### src/rtl/router_ctrl.sv
// router_ctrl: 1x3 router ingress packet sequencer with per-port read-timeout flush
module router_ctrl #(
    parameter int TIMEOUT = 30,
    parameter int CNT_W   = 5
) (
    input  logic       clk,
    input  logic       rst,
    input  logic       pkt_valid,
    input  logic [1:0] din,
    input  logic [2:0] full,
    input  logic [2:0] empty,
    input  logic [2:0] read_enb,
    input  logic       parity_done,
    input  logic       low_pkt_valid,
    output logic       fifo_full,
    output logic       detect_add,
    output logic       lfd_state,
    output logic       ld_state,
    output logic       laf_state,
    output logic       full_state,
    output logic       rst_int_reg,
    output logic [2:0] write_enb,
    output logic       busy,
    output logic [2:0] soft_reset
);
    typedef enum logic [2:0] {DECODE, LFD, LD, FULL, LAF, LPAR, CHK, WAIT} state_t;
    state_t           state_q, state_d;
    logic [1:0]       addr_q, addr_d;
    logic [CNT_W-1:0] cnt_q [3];
    logic [CNT_W-1:0] cnt_d [3];
    logic [2:0]       sr_q, sr_d;
    logic             wr, sr_hit;
    assign fifo_full   = (addr_q == 2'd3) ? 1'b0 : full[addr_q];
    assign sr_hit      = (addr_q == 2'd3) ? 1'b0 : sr_q[addr_q];
    assign detect_add  = state_q == DECODE;
    assign lfd_state   = state_q == LFD;
    assign ld_state    = state_q == LD;
    assign full_state  = state_q == FULL;
    assign laf_state   = state_q == LAF;
    assign rst_int_reg = state_q == CHK;
    assign busy        = !(state_q == DECODE || state_q == LD);
    assign wr          = state_q == LFD || state_q == LD || state_q == LPAR || state_q == LAF;
    assign write_enb   = (wr && addr_q != 2'd3) ? (3'b001 << addr_q) : 3'b000;
    assign soft_reset  = sr_q;
    always_comb begin
        state_d = state_q;
        addr_d  = addr_q;
        case (state_q)
            DECODE: if (pkt_valid && din != 2'd3) begin
                addr_d  = din;
                state_d = empty[din] ? LFD : WAIT;
            end
            WAIT:   state_d = empty[addr_q] ? LFD : WAIT;
            LFD:    state_d = LD;
            LD:     state_d = fifo_full ? FULL : (!pkt_valid ? LPAR : LD);
            FULL:   state_d = fifo_full ? FULL : LAF;
            LAF:    state_d = parity_done ? DECODE : (low_pkt_valid ? LPAR : LD);
            LPAR:   state_d = CHK;
            CHK:    state_d = fifo_full ? FULL : DECODE;
            default: state_d = DECODE;
        endcase
        // a flush of the port we are serving abandons the packet from any phase
        if (state_q != DECODE && sr_hit) state_d = DECODE;
        for (int i = 0; i < 3; i++) begin
            sr_d[i]  = !read_enb[i] && !empty[i] && cnt_q[i] == CNT_W'(TIMEOUT - 1);
            cnt_d[i] = (read_enb[i] || empty[i] || sr_d[i]) ? '0 : cnt_q[i] + 1'b1;
        end
    end
    always_ff @(posedge clk) begin
        if (rst) begin
            state_q <= DECODE;
            addr_q  <= 2'd0;
            sr_q    <= 3'b000;
            cnt_q   <= '{default: '0};
        end else begin
            state_q <= state_d;
            addr_q  <= addr_d;
            sr_q    <= sr_d;
            cnt_q   <= cnt_d;
        end
    end
endmodule

### config.mk
export PLATFORM = asap7
export DESIGN_NAME = router_ctrl
export DESIGN_NICKNAME = d
export VERILOG_FILES = /design/src/rtl/router_ctrl.sv
export SDC_FILE = /design/constraint.sdc
export NUM_CORES = 1
export LEC_CHECK = 0
export ABC_AREA = 1
export BUFFER_PORTS_ARGS = -buffer_cell BUFx2_ASAP7_75t_R
export CORE_MARGIN = 2.5
export CORE_UTILIZATION = 55
export CORNER = BC
export DETAILED_ROUTE_END_ITERATION = 8
export GPL_TIMING_DRIVEN = 0
export PLACE_DENSITY = 0.91
export SYNTH_ARGS = -nofsm -noshare
export SYNTH_HDL_FRONTEND = slang
export SYNTH_SLANG_ARGS = --single-unit
### constraint.sdc
# times in ps, capacitances in fF
create_clock -name clk -period 205 [get_ports clk]
set_input_delay 41 -clock clk [delete_from_list [all_inputs] [get_ports clk]]
set_output_delay 41 -clock clk [all_outputs]
set_load 5 [all_outputs]
==> results of run 1 <==
[placed cells by master, fill, tap and decap left out, drive strengths merged, types with 3 or more instances in the layout]
cell,n
BUF,56
INV,33
NOR2,26
DFFHQN,23
NAND2,16
AND3,13
AOI21,10
OAI21,10
AND2,9
NOR3,6
OA21,3
OR4,3
XOR2,3
XNOR2,3
[registers in the layout, indices dropped and copies added, names as in the netlist]
name        flops
cnt_q          15
soft_reset      3
state_q         3
addr_q          2
[worst reg2reg max path, stage by stage, from the launching register on]
cell	delay, ps
DFFHQNx1	44
BUFx6f	19
NAND2x2	10
BUFx3	17
NOR2x2	9
BUFx3	18
AO21x1	21
OAI21x1	14
NAND2x2	12
AOI21x1	12
[cells in the mapped netlist, types with 6 or more instances]
master | n | area share [%]
AND3x1 | 13 | 5.6
NAND2x1 | 13 | 5.6
DFFHQNx1 | 23 | 33
AND2x2 | 9 | 3.9
NOR2x1 | 25 | 11
OAI21x1 | 10 | 5.7
NOR3x1 | 6 | 4.7
AOI21x1 | 10 | 5.7
INVx1 | 32 | 6.9
[cell type report]
type,instances,area (um^2)
Buffer,2,0.219
Clock buffer,4,0.656
Fill cell,142,6.93
Inverter,33,1.52
Multi-Input combinational cell,113,12.2
Sequential cell,23,6.74
Tap cell,42,1.22
Timing Repair Buffer,50,4.53
[cells by family (layout without fill, tap and decap cells)]
logic type,Yosys count,count (layout),share of synthesized area [%]
AOI/OAI and AO/OA,28,28,16.2
buffers and inverters,35,89,8.25
DFF,23,23,33.0
xor gates and xnor gates,6,6,4.73
and+or+nand+nor,79,79,37.8
[routing by layer]
metal,vias to the layer above,part of all wire [%],global-route usage [%]
M7,-,0,0
M6,0,0,0
M5,0,2.3,0.867
M4,17,10,2.12
M3,91,50,8.90
M2,849,38,9.44
M1,650,-,-
[stage by stage]
stage / util [%] / hold slack, ps
after floorplan: - / 36.3
after global placement: 69.6 / 43.9
after detailed placement: 69.6 / 44.3
after CTS: 76.2 / 10.4
after global routing: 79.6 / 11.4
final: 79.6 / 11.3
[repair_timing]
item / CTS / global route
setup endpoints to repair: 7 / 9
hold buffers: 0 / 0
pin swaps: 9 / 10
setup buffers: 14 / 8
cloned: 0 / 0
gates resized for setup: 19 / 15
[power by group]
group          switching, mW  total (mW)  internal, mW
registers             0.0175       0.214         0.197
logic                  0.292       0.540         0.249
clock network         0.0563       0.141        0.0851
total                  0.366       0.896         0.531
[worst max path at each step]
| stage | endpoint | slack [ps] | depth (start not counted) |
|---|---|---|---|
| 2_1_floorplan | write_enb[0] | 6 | 4 |
| 3_3_place_gp | write_enb[2] | 10 | 5 |
| 3_5_place_dp | write_enb[1] | 7 | 5 |
| 4_1_cts | write_enb[1] | -12 | 6 |
| 5_1_grt | write_enb[2] | -21 | 6 |
| 6_report | write_enb[2] | -16 | 6 |
==> impl_metrics.csv, run 1 <==
group,metric,value,unit
status,status,"finished with violations",
status,violations,"setup timing",
critical_path,cp-start-kind,"flop",
routing,via_per_inst,6.02,
clock_tree,cts.sink_count,23,
sta,maxSlewViolCount,0,
sta,finClkSkew,3.52,ps
sta,setup_viol,6,
clock_tree,clk_path_buf_depth,2,
power_and_ir_drop,peakVddDrop,0.0115,V
routing,wl_m3,236,um
die,start_util,59.8,%
yosys,synth-seq-cells,23,
critical_path,cp_data_required_time,164,ps
die,core,34.0,um^2
sta,max_freq,4.53,GHz
critical_path,crit_path_top_delay_cell,"DFFHQNx1",
clock_tree,cts-root-buf,"BUFx2",
final_layout,n_antenna_cell,0,
place,placed_cell_area,23.7,um^2
place,gp_congestion,0.489,
yosys,yosys_most_used_dff,"DFFHQNx1",
die,rows,21,
yosys,syn_area,20.3,um^2
grt,globalRouteOverflowTotal,0,
grt,grt_pass1_wl,709,um
yosys,ys_seq_area_share,33.0,%
routing,m2Wirelength,178,um
die,fp.dieW,11.1,um
power_and_ir_drop,totalPowerFinal,0.896,mW
clock_tree,clk_pin_slew,31,ps
place,dpl_worst_slack,7.12,ps
critical_path,crit_fanout,5,
critical_path,crit_start,"state_q[0]",
yosys,syn-num-nets,187,
clock_tree,cts_tree,"done",
job,maxCapViolCount,0,
clock_tree,cts_inserted_buffers,3,
final_layout,layout.cells.non_filler,267,
sta,worstMarginPinSlew,41.1,ps
place,placed_cells,242,
routing,drt_iter0_drc,56,
critical_path,cp_cell_sequence,"BUFx6f -> NAND2x2 -> NOR2x1 -> OR3x1 -> AND2x2 -> BUFx6f",
critical_path,worstReg2RegEnd,"state_q[2]",
sta,setup_slack,-15.8,ps
grt,grt_usage,4.41,%
routing,drt_pass1_iterations,2,
grt,grt_pass1_vias,1501,
critical_path,reg2reg_depth,9,
sta,max_slew_margin,87.2,%
sta,fin_crit,221,ps
hold_path,worstHoldStart,"rst",
sta,hold_viol,0,
hold_path,whs_endpoint,"addr_q[1]",
hold_path,hold_class,"input pin to flop",
yosys,ys_warn_count,1,
yosys,synth.avg_cell_area,0.119,um^2
critical_path,crit_path_frequent_cell,"BUFx6f",
sta,setup_tns,-67.9,ps
die,die-area,123,um^2
routing,route.m4.wl,48,um
clock_tree,cts.htree.levels,1,
power_and_ir_drop,p_leak,17.6,nW
critical_path,worstSetupPathType,"flop to output port",
yosys,synth.distinct_cells,25,
final_layout,drive_above_1_share,39.1,%
clock_tree,clock_latency,37,ps
critical_path,critical_path_buf_inv_count,2,
critical_path,slowest_delay,44,ps
final_layout,syn2layout_area_growth,33.1,%
yosys,async_flop_share,0,%
place,port_buffers,29,
critical_path,cp-end-kind,"output port",
final_layout,num-nets-final,242,
place,hpwl,330,um
yosys,synth_cells,171,
sta,rsz0062_at_grt,"true",
routing,ant_nets,0,
routing,vias,1607,
die,chipHeight,11.1,um
final_layout,final_area,27.1,um^2
routing,drt_wl_total,474,um
hold_path,worstHoldPathCells,2,
critical_path,crit_family,"simple AND/OR/NAND/NOR gates",
critical_path,r2r_slack,22,ps
critical_path,arrival,180,ps
sta,min_period_over_period,108,%
critical_path,r2r-start,"state_q[0]",
power_and_ir_drop,power.density,33100,nW/um^2
die,io_pins,30,
grt,grt_max_degree,15,
routing,wire_per_inst,1.78,um
routing,drc,0,
No activity file was read; power rests on OpenSTA's default activity.
==> inputs of run 2 (changes only) <==
--- a/config.mk
+++ b/config.mk
@@ -7,6 +7,7 @@
 export LEC_CHECK = 0
 export ABC_AREA = 1
 export BUFFER_PORTS_ARGS = -buffer_cell BUFx2_ASAP7_75t_R
+export CORE_ASPECT_RATIO = 2
 export CORE_MARGIN = 2.5
 export CORE_UTILIZATION = 55
 export CORNER = BC
==> run 2 against run 1 <==
  * The flow still finishes with violations (setup timing)
  * Sequential cell count unchanged
  * Register-to-register slack about the same
  * Setup slack better by 0.76 ps
  * Hold slack better by 1.8 ps
  * Count of clock-buffer cells in the layout unchanged
  * Combinational power about the same
  * Final area rose by 1.5%
  * Via count decreased by 1.2%
  * Cell count up 7.9%
  * Core utilization fell by 1.7 points
  * Largest cell class unchanged
  * Highest routed layer unchanged
==> impl_metrics.csv, run 2 (synthesis results as in run 1) <==
group,metric,value,unit
place,placed_cells,262,
status,violations,"setup timing",
power_and_ir_drop,p_switching,0.366,mW
routing,drt_iter0_drc,17,
clock_tree,clk_path_buf_depth,2,
sta,finClkSkew,2.67,ps
sta,fin_crit,220,ps
final_layout,regMostFlops,"cnt_q",
sta,hold_slack,13.1,ps
die,fp.dieW,9.30,um
routing,via_per_inst,5.51,
critical_path,cp-end-kind,"output port",
sta,max_slew_margin,87.5,%
grt,grt_max_degree,13,
clock_tree,cts.sink_count,23,
sta,rsz0062_at_grt,"true",
clock_tree,cts_inserted_buffers,3,
routing,drt_pass1_iterations,2,
clock_tree,cts_hold_buf,0,
sta,maxSlewViolCount,0,
grt,globalRouteOverflowTotal,0,
clock_tree,clk_pin_slew,27,ps
final_layout,n_antenna_cell,0,
final_layout,layout.cells.non_filler,288,
sta,max_freq,4.55,GHz
final_layout,final_common_cell,"INVx1",
power_and_ir_drop,p_int,0.468,mW
routing,vias,1587,
routing,drc,0,
power_and_ir_drop,peakVddDrop,0.00988,V
grt,grt_usage,4.28,%
critical_path,slowest_delay,42,ps
sta,setup_viol,4,
critical_path,arrival,179,ps
grt,grt_pass1_wl,709,um
die,io_pins,30,
critical_path,reg2reg_depth,9,
critical_path,crit_start,"state_q[0]",
die,core,35.3,um^2
critical_path,cp-start-kind,"flop",
power_and_ir_drop,share_comb_of_total_power,65.0,%
critical_path,crit_fanout,7,
sta,min_period_over_period,107,%
critical_path,r2r-start,"state_q[0]",
sta,setup_tns,-43.5,ps
power_and_ir_drop,p_sw_share,43.9,%
hold_path,worstHoldPathCells,2,
hold_path,hold_class,"input pin to flop",
status,status,"finished with violations",
final_layout,drive_above_1_share,40.7,%
sta,hold_viol,0,
critical_path,worstSetupPathType,"flop to output port",
final_layout,num-nets-final,243,
grt,grt_pass1_vias,1590,
final_layout,syn2layout_area_growth,35.1,%
clock_tree,cts_tree,"done",
die,chipHeight,13.6,um
place,hpwl,355,um
power_and_ir_drop,p_leak,17.5,nW
sta,setup_slack,-15.0,ps
power_and_ir_drop,power.density,30300,nW/um^2
power_and_ir_drop,pwr-share-clk,9.1,%
critical_path,cp_data_required_time,164,ps
clock_tree,cts.htree.levels,1,
critical_path,crit_path_top_delay_cell,"DFFHQNx1",
critical_path,critPathCapture,"write_enb[2]",
routing,ant_nets,0,
clock_tree,cts-root-buf,"BUFx2",
routing,drt_wl_total,484,um
final_layout,utilization,77.9,%
final_layout,final_cell_mix,"29 x INVx1, 26 x BUFx2, 23 x NOR2x1",
critical_path,cp_cell_sequence,"BUFx6f -> NAND2x2 -> NOR2x2 -> OR3x1 -> AND2x2 -> BUFx6f",
critical_path,r2r_slack,22,ps
critical_path,worstReg2RegEnd,"state_q[0]",
place,port_buffers,29,
die,die-area,126,um^2
sta,worstMarginPinSlew,40.0,ps
power_and_ir_drop,power_frac_seq,25.9,%
die,start_util,57.7,%
final_layout,largest_reg_flops,15,
clock_tree,clock_latency,35,ps
job,maxCapViolCount,0,
routing,wire_per_inst,1.68,um
critical_path,crit_path_frequent_cell,"BUFx6f",
place,gp_congestion,0.506,
die,rows,31,
[run 2: worst min-delay path by stage]
stage               startpoint   endpoint  slack [ps]
floorplan                  rst  addr_q[1]          36
global placement      cnt_q[4]   cnt_q[4]          43
detailed placement    cnt_q[9]   cnt_q[9]          44
CTS                        rst  addr_q[1]          13
global route               rst  addr_q[1]          12
finish                     rst  addr_q[1]          13
[run 2: final cells by class]
class,instances,area (um^2)
Clock buffer,4,0.292
Multi-Input combinational cell,113,12.3
Timing Repair Buffer,52,4.67
Tap cell,62,1.81
Fill cell,153,7.79
Inverter,33,1.52
Sequential cell,23,6.74
Buffer,1,0.146
[run 2: repair_timing]
action | in CTS | in global routing
pin swaps | 6 | 5
gates resized for setup | 26 | 9
endpoints found under the setup margin | 7 | 7
setup buffers | 15 | 8
[run 2: per-stage QoR]
stage | setup WS [ps] | instance area (um^2) | total power [mW]
3_5_place_dp | 5.68 | 24.2 | 0.605
5_1_grt | -21.6 | 27.5 | 0.858
6_report | -15.0 | 27.5 | 0.834
2_1_floorplan | 5.57 | 20.3 | 0.530
3_3_place_gp | 7.12 | 24.2 | 0.601
4_1_cts | -11.6 | 26.5 | 0.775
[run 2: layer usage]
metal	global-route usage (%)	wire, um	up-vias
M3	10.2	252	88
M2	7.14	152	828
M5	1.51	28	0
M6	0	0	0
M4	1.63	50	19
M1	-	-	652
M7	0	0	-
[run 2: power by group through the flow]
stage | Sequential [mW] | Combinational, mW | Clock [mW]
after floorplan | 0.222 | 0.308 | 0
final | 0.216 | 0.542 | 0.0761
after global routing | 0.217 | 0.559 | 0.0818
after global placement | 0.223 | 0.377 | 0
after CTS | 0.215 | 0.483 | 0.0774
after detailed placement | 0.224 | 0.381 | 0
[run 2: critical path: cells and delay by family (launching register included)]
kind	cells	cell delay (ps)
buffers and inverters	2	32
flip-flops	1	42
AND/OR/NAND/NOR	4	66
==> inputs of run 3 (changes only) <==
--- a/config.mk
+++ b/config.mk
@@ -12,7 +12,6 @@
 export CORE_UTILIZATION = 55
 export CORNER = BC
 export DETAILED_ROUTE_END_ITERATION = 8
-export GPL_TIMING_DRIVEN = 0
 export PLACE_DENSITY = 0.91
 export SYNTH_ARGS = -nofsm -noshare
 export SYNTH_HDL_FRONTEND = slang
==> run 3 against run 2 <==
  * The run still ends with setup timing unresolved
  * Wire length fell by 8.5%
  * Via count down 2.7%
  * Count of clock-buffer cells in the layout unchanged
  * Sequential power about the same
  * Critical path type unchanged
  * Critical endpoint is now write_enb[1]
  * Highest routed layer unchanged
==> impl_metrics.csv, run 3 (synthesis results as in run 1) <==
group,metric,value,unit
sta,finClkSkew,2.64,ps
clock_tree,clk_path_buf_depth,2,
final_layout,utilization,77.4,%
die,rows,31,
die,chipHeight,13.6,um
routing,drt_iter0_drc,15,
clock_tree,clk_pin_slew,28,ps
clock_tree,cts.sink_count,23,
place,gp_congestion,0.520,
critical_path,cp-start-kind,"flop",
sta,setup_viol,6,
sta,hold_slack,13.4,ps
routing,drt_pass1_iterations,2,
die,start_util,57.7,%
critical_path,crit_family,"simple AND/OR/NAND/NOR gates",
die,core,35.3,um^2
sta,min_period_over_period,108,%
grt,grt_pass1_wl,681,um
status,violations,"setup timing",
critical_path,cp_cell_sequence,"NAND2x2 -> NOR2x1 -> OR3x1 -> AND2x2 -> BUFx6f",
sta,worstMarginPinSlew,40.3,ps
job,maxCapViolCount,0,
die,die-area,126,um^2
final_layout,num-nets-final,244,
clock_tree,cts_tree,"done",
power_and_ir_drop,share_comb_of_total_power,64.6,%
critical_path,cp_data_required_time,164,ps
clock_tree,cts-root-buf,"BUFx2",
power_and_ir_drop,p_int,0.470,mW
sta,max_freq,4.53,GHz
grt,grt_max_degree,13,
grt,globalRouteOverflowTotal,0,
sta,hold_viol,0,
power_and_ir_drop,p_sw_share,42.7,%
power_and_ir_drop,p_switching,0.351,mW
routing,via_per_inst,5.34,
final_layout,n_antenna_cell,0,
sta,max_slew_margin,87.4,%
critical_path,crit_path_top_delay_cell,"DFFHQNx2",
grt,grt_usage,4.16,%
critical_path,worstSetupPathType,"flop to output port",
final_layout,regMostFlops,"cnt_q",
critical_path,critical_path_buf_inv_count,1,
final_layout,largest_reg_flops,15,
clock_tree,clock_latency,35,ps
power_and_ir_drop,power_frac_seq,26.1,%
clock_tree,cts.htree.levels,1,
final_layout,drive_above_1_share,39.2,%
sta,fin_crit,221,ps
routing,ant_nets,0,
final_layout,nFillCells,174,
place,port_buffers,29,
critical_path,crit_start,"state_q[0]",
power_and_ir_drop,peakVddDrop,0.0121,V
sta,maxSlewViolCount,0,
die,io_pins,30,
critical_path,crit_fanout,5,
power_and_ir_drop,p_leak,17.4,nW
sta,rsz0062_at_grt,"true",
final_layout,final_cell_mix,"30 x INVx1, 26 x BUFx3, 25 x BUFx2",
die,fp.dieW,9.30,um
clock_tree,cts_hold_buf,0,
routing,wire_per_inst,1.53,um
hold_path,hold_class,"input pin to flop",
routing,drc,0,
power_and_ir_drop,power.density,30100,nW/um^2
routing,drt_wl_total,443,um
status,status,"finished with violations",
clock_tree,cts_inserted_buffers,3,
power_and_ir_drop,pwr-share-clk,9.3,%
grt,grt_pass1_vias,1467,
critical_path,r2r-start,"state_q[0]",
critical_path,cp-end-kind,"output port",
final_layout,syn2layout_area_growth,34.2,%
place,hpwl,355,um
routing,vias,1544,
sta,setup_slack,-15.8,ps
critical_path,slowest_delay,58,ps
hold_path,worstHoldStart,"rst",
final_layout,final_common_cell,"INVx1",
critical_path,arrival,180,ps
-- run 3: final timing paths --
path                            slack, ps           end  cells after the start
worst min register to register         46      cnt_q[4]                      2
worst max-delay path                  -16  write_enb[1]                      5
worst max register to register         14    state_q[2]                      9
worst min-delay path                   13     addr_q[1]                      2
-- run 3: cell type report --
class / instances / area [um^2] / share of cell area (%)
Clock buffer: 4 / 0.292 / 1.07
Inverter: 33 / 1.49 / 5.45
Multi-Input combinational cell: 113 / 12.1 / 44.5
Sequential cell: 23 / 6.74 / 24.7
Tap cell: 62 / 1.81 / 6.63
Timing Repair Buffer: 54 / 4.83 / 17.7
-- run 3: what timing repair did --
action	4_1_cts	5_1_grt
gates resized for setup	20	9
hold endpoints to repair	0	0
setup buffers	11	8
pin swaps	5	7
cloned	0	0
endpoints found under the setup margin	8	7
-- run 3: stage by stage --
step / total power [mW] / setup TNS (ps) / area, um^2 / setup slack [ps] / cells
finish: 0.821 / -66.1 / 27.3 / -15.8 / 289
global route: 0.849 / -105 / 27.3 / -22.0 / 289
CTS: 0.756 / -45.8 / 26.3 / -14.8 / 281
detailed placement: 0.622 / 0 / 24.6 / 13.5 / 266
global placement: 0.619 / 0 / 24.6 / 15.9 / 266
floorplan: 0.530 / 0 / 20.3 / 5.57 / 171
-- run 3: power by group through the flow --
stage	sequential (mW)	clock (mW)	combinational [mW]
CTS	0.214	0.0768	0.466
detailed placement	0.225	0	0.397
floorplan	0.222	0	0.308
global route	0.215	0.0811	0.553
global placement	0.224	0	0.395
finish	0.214	0.0764	0.530
-- run 3: worst reg2reg max path, stage delays in order (launching register included) --
cell and delay [ps]:
DFFHQNx2 58, NAND2x2 15, BUFx3 14, BUFx3 14
NOR2x2 9, BUFx3 19, AO21x1 19, OAI21x1 13
NAND2x2 12, AOI21x1 12
-- run 3: layer usage --
metal	part of all wire, %	track usage, %	wire length, um	up-vias
M3	53	9.47	236	78
M7	0	0	0	-
M1	-	-	-	654
M6	0	0	0	0
M5	4.7	1.70	21	0
M4	8.8	1.24	39	13
M2	33	7.52	146	799
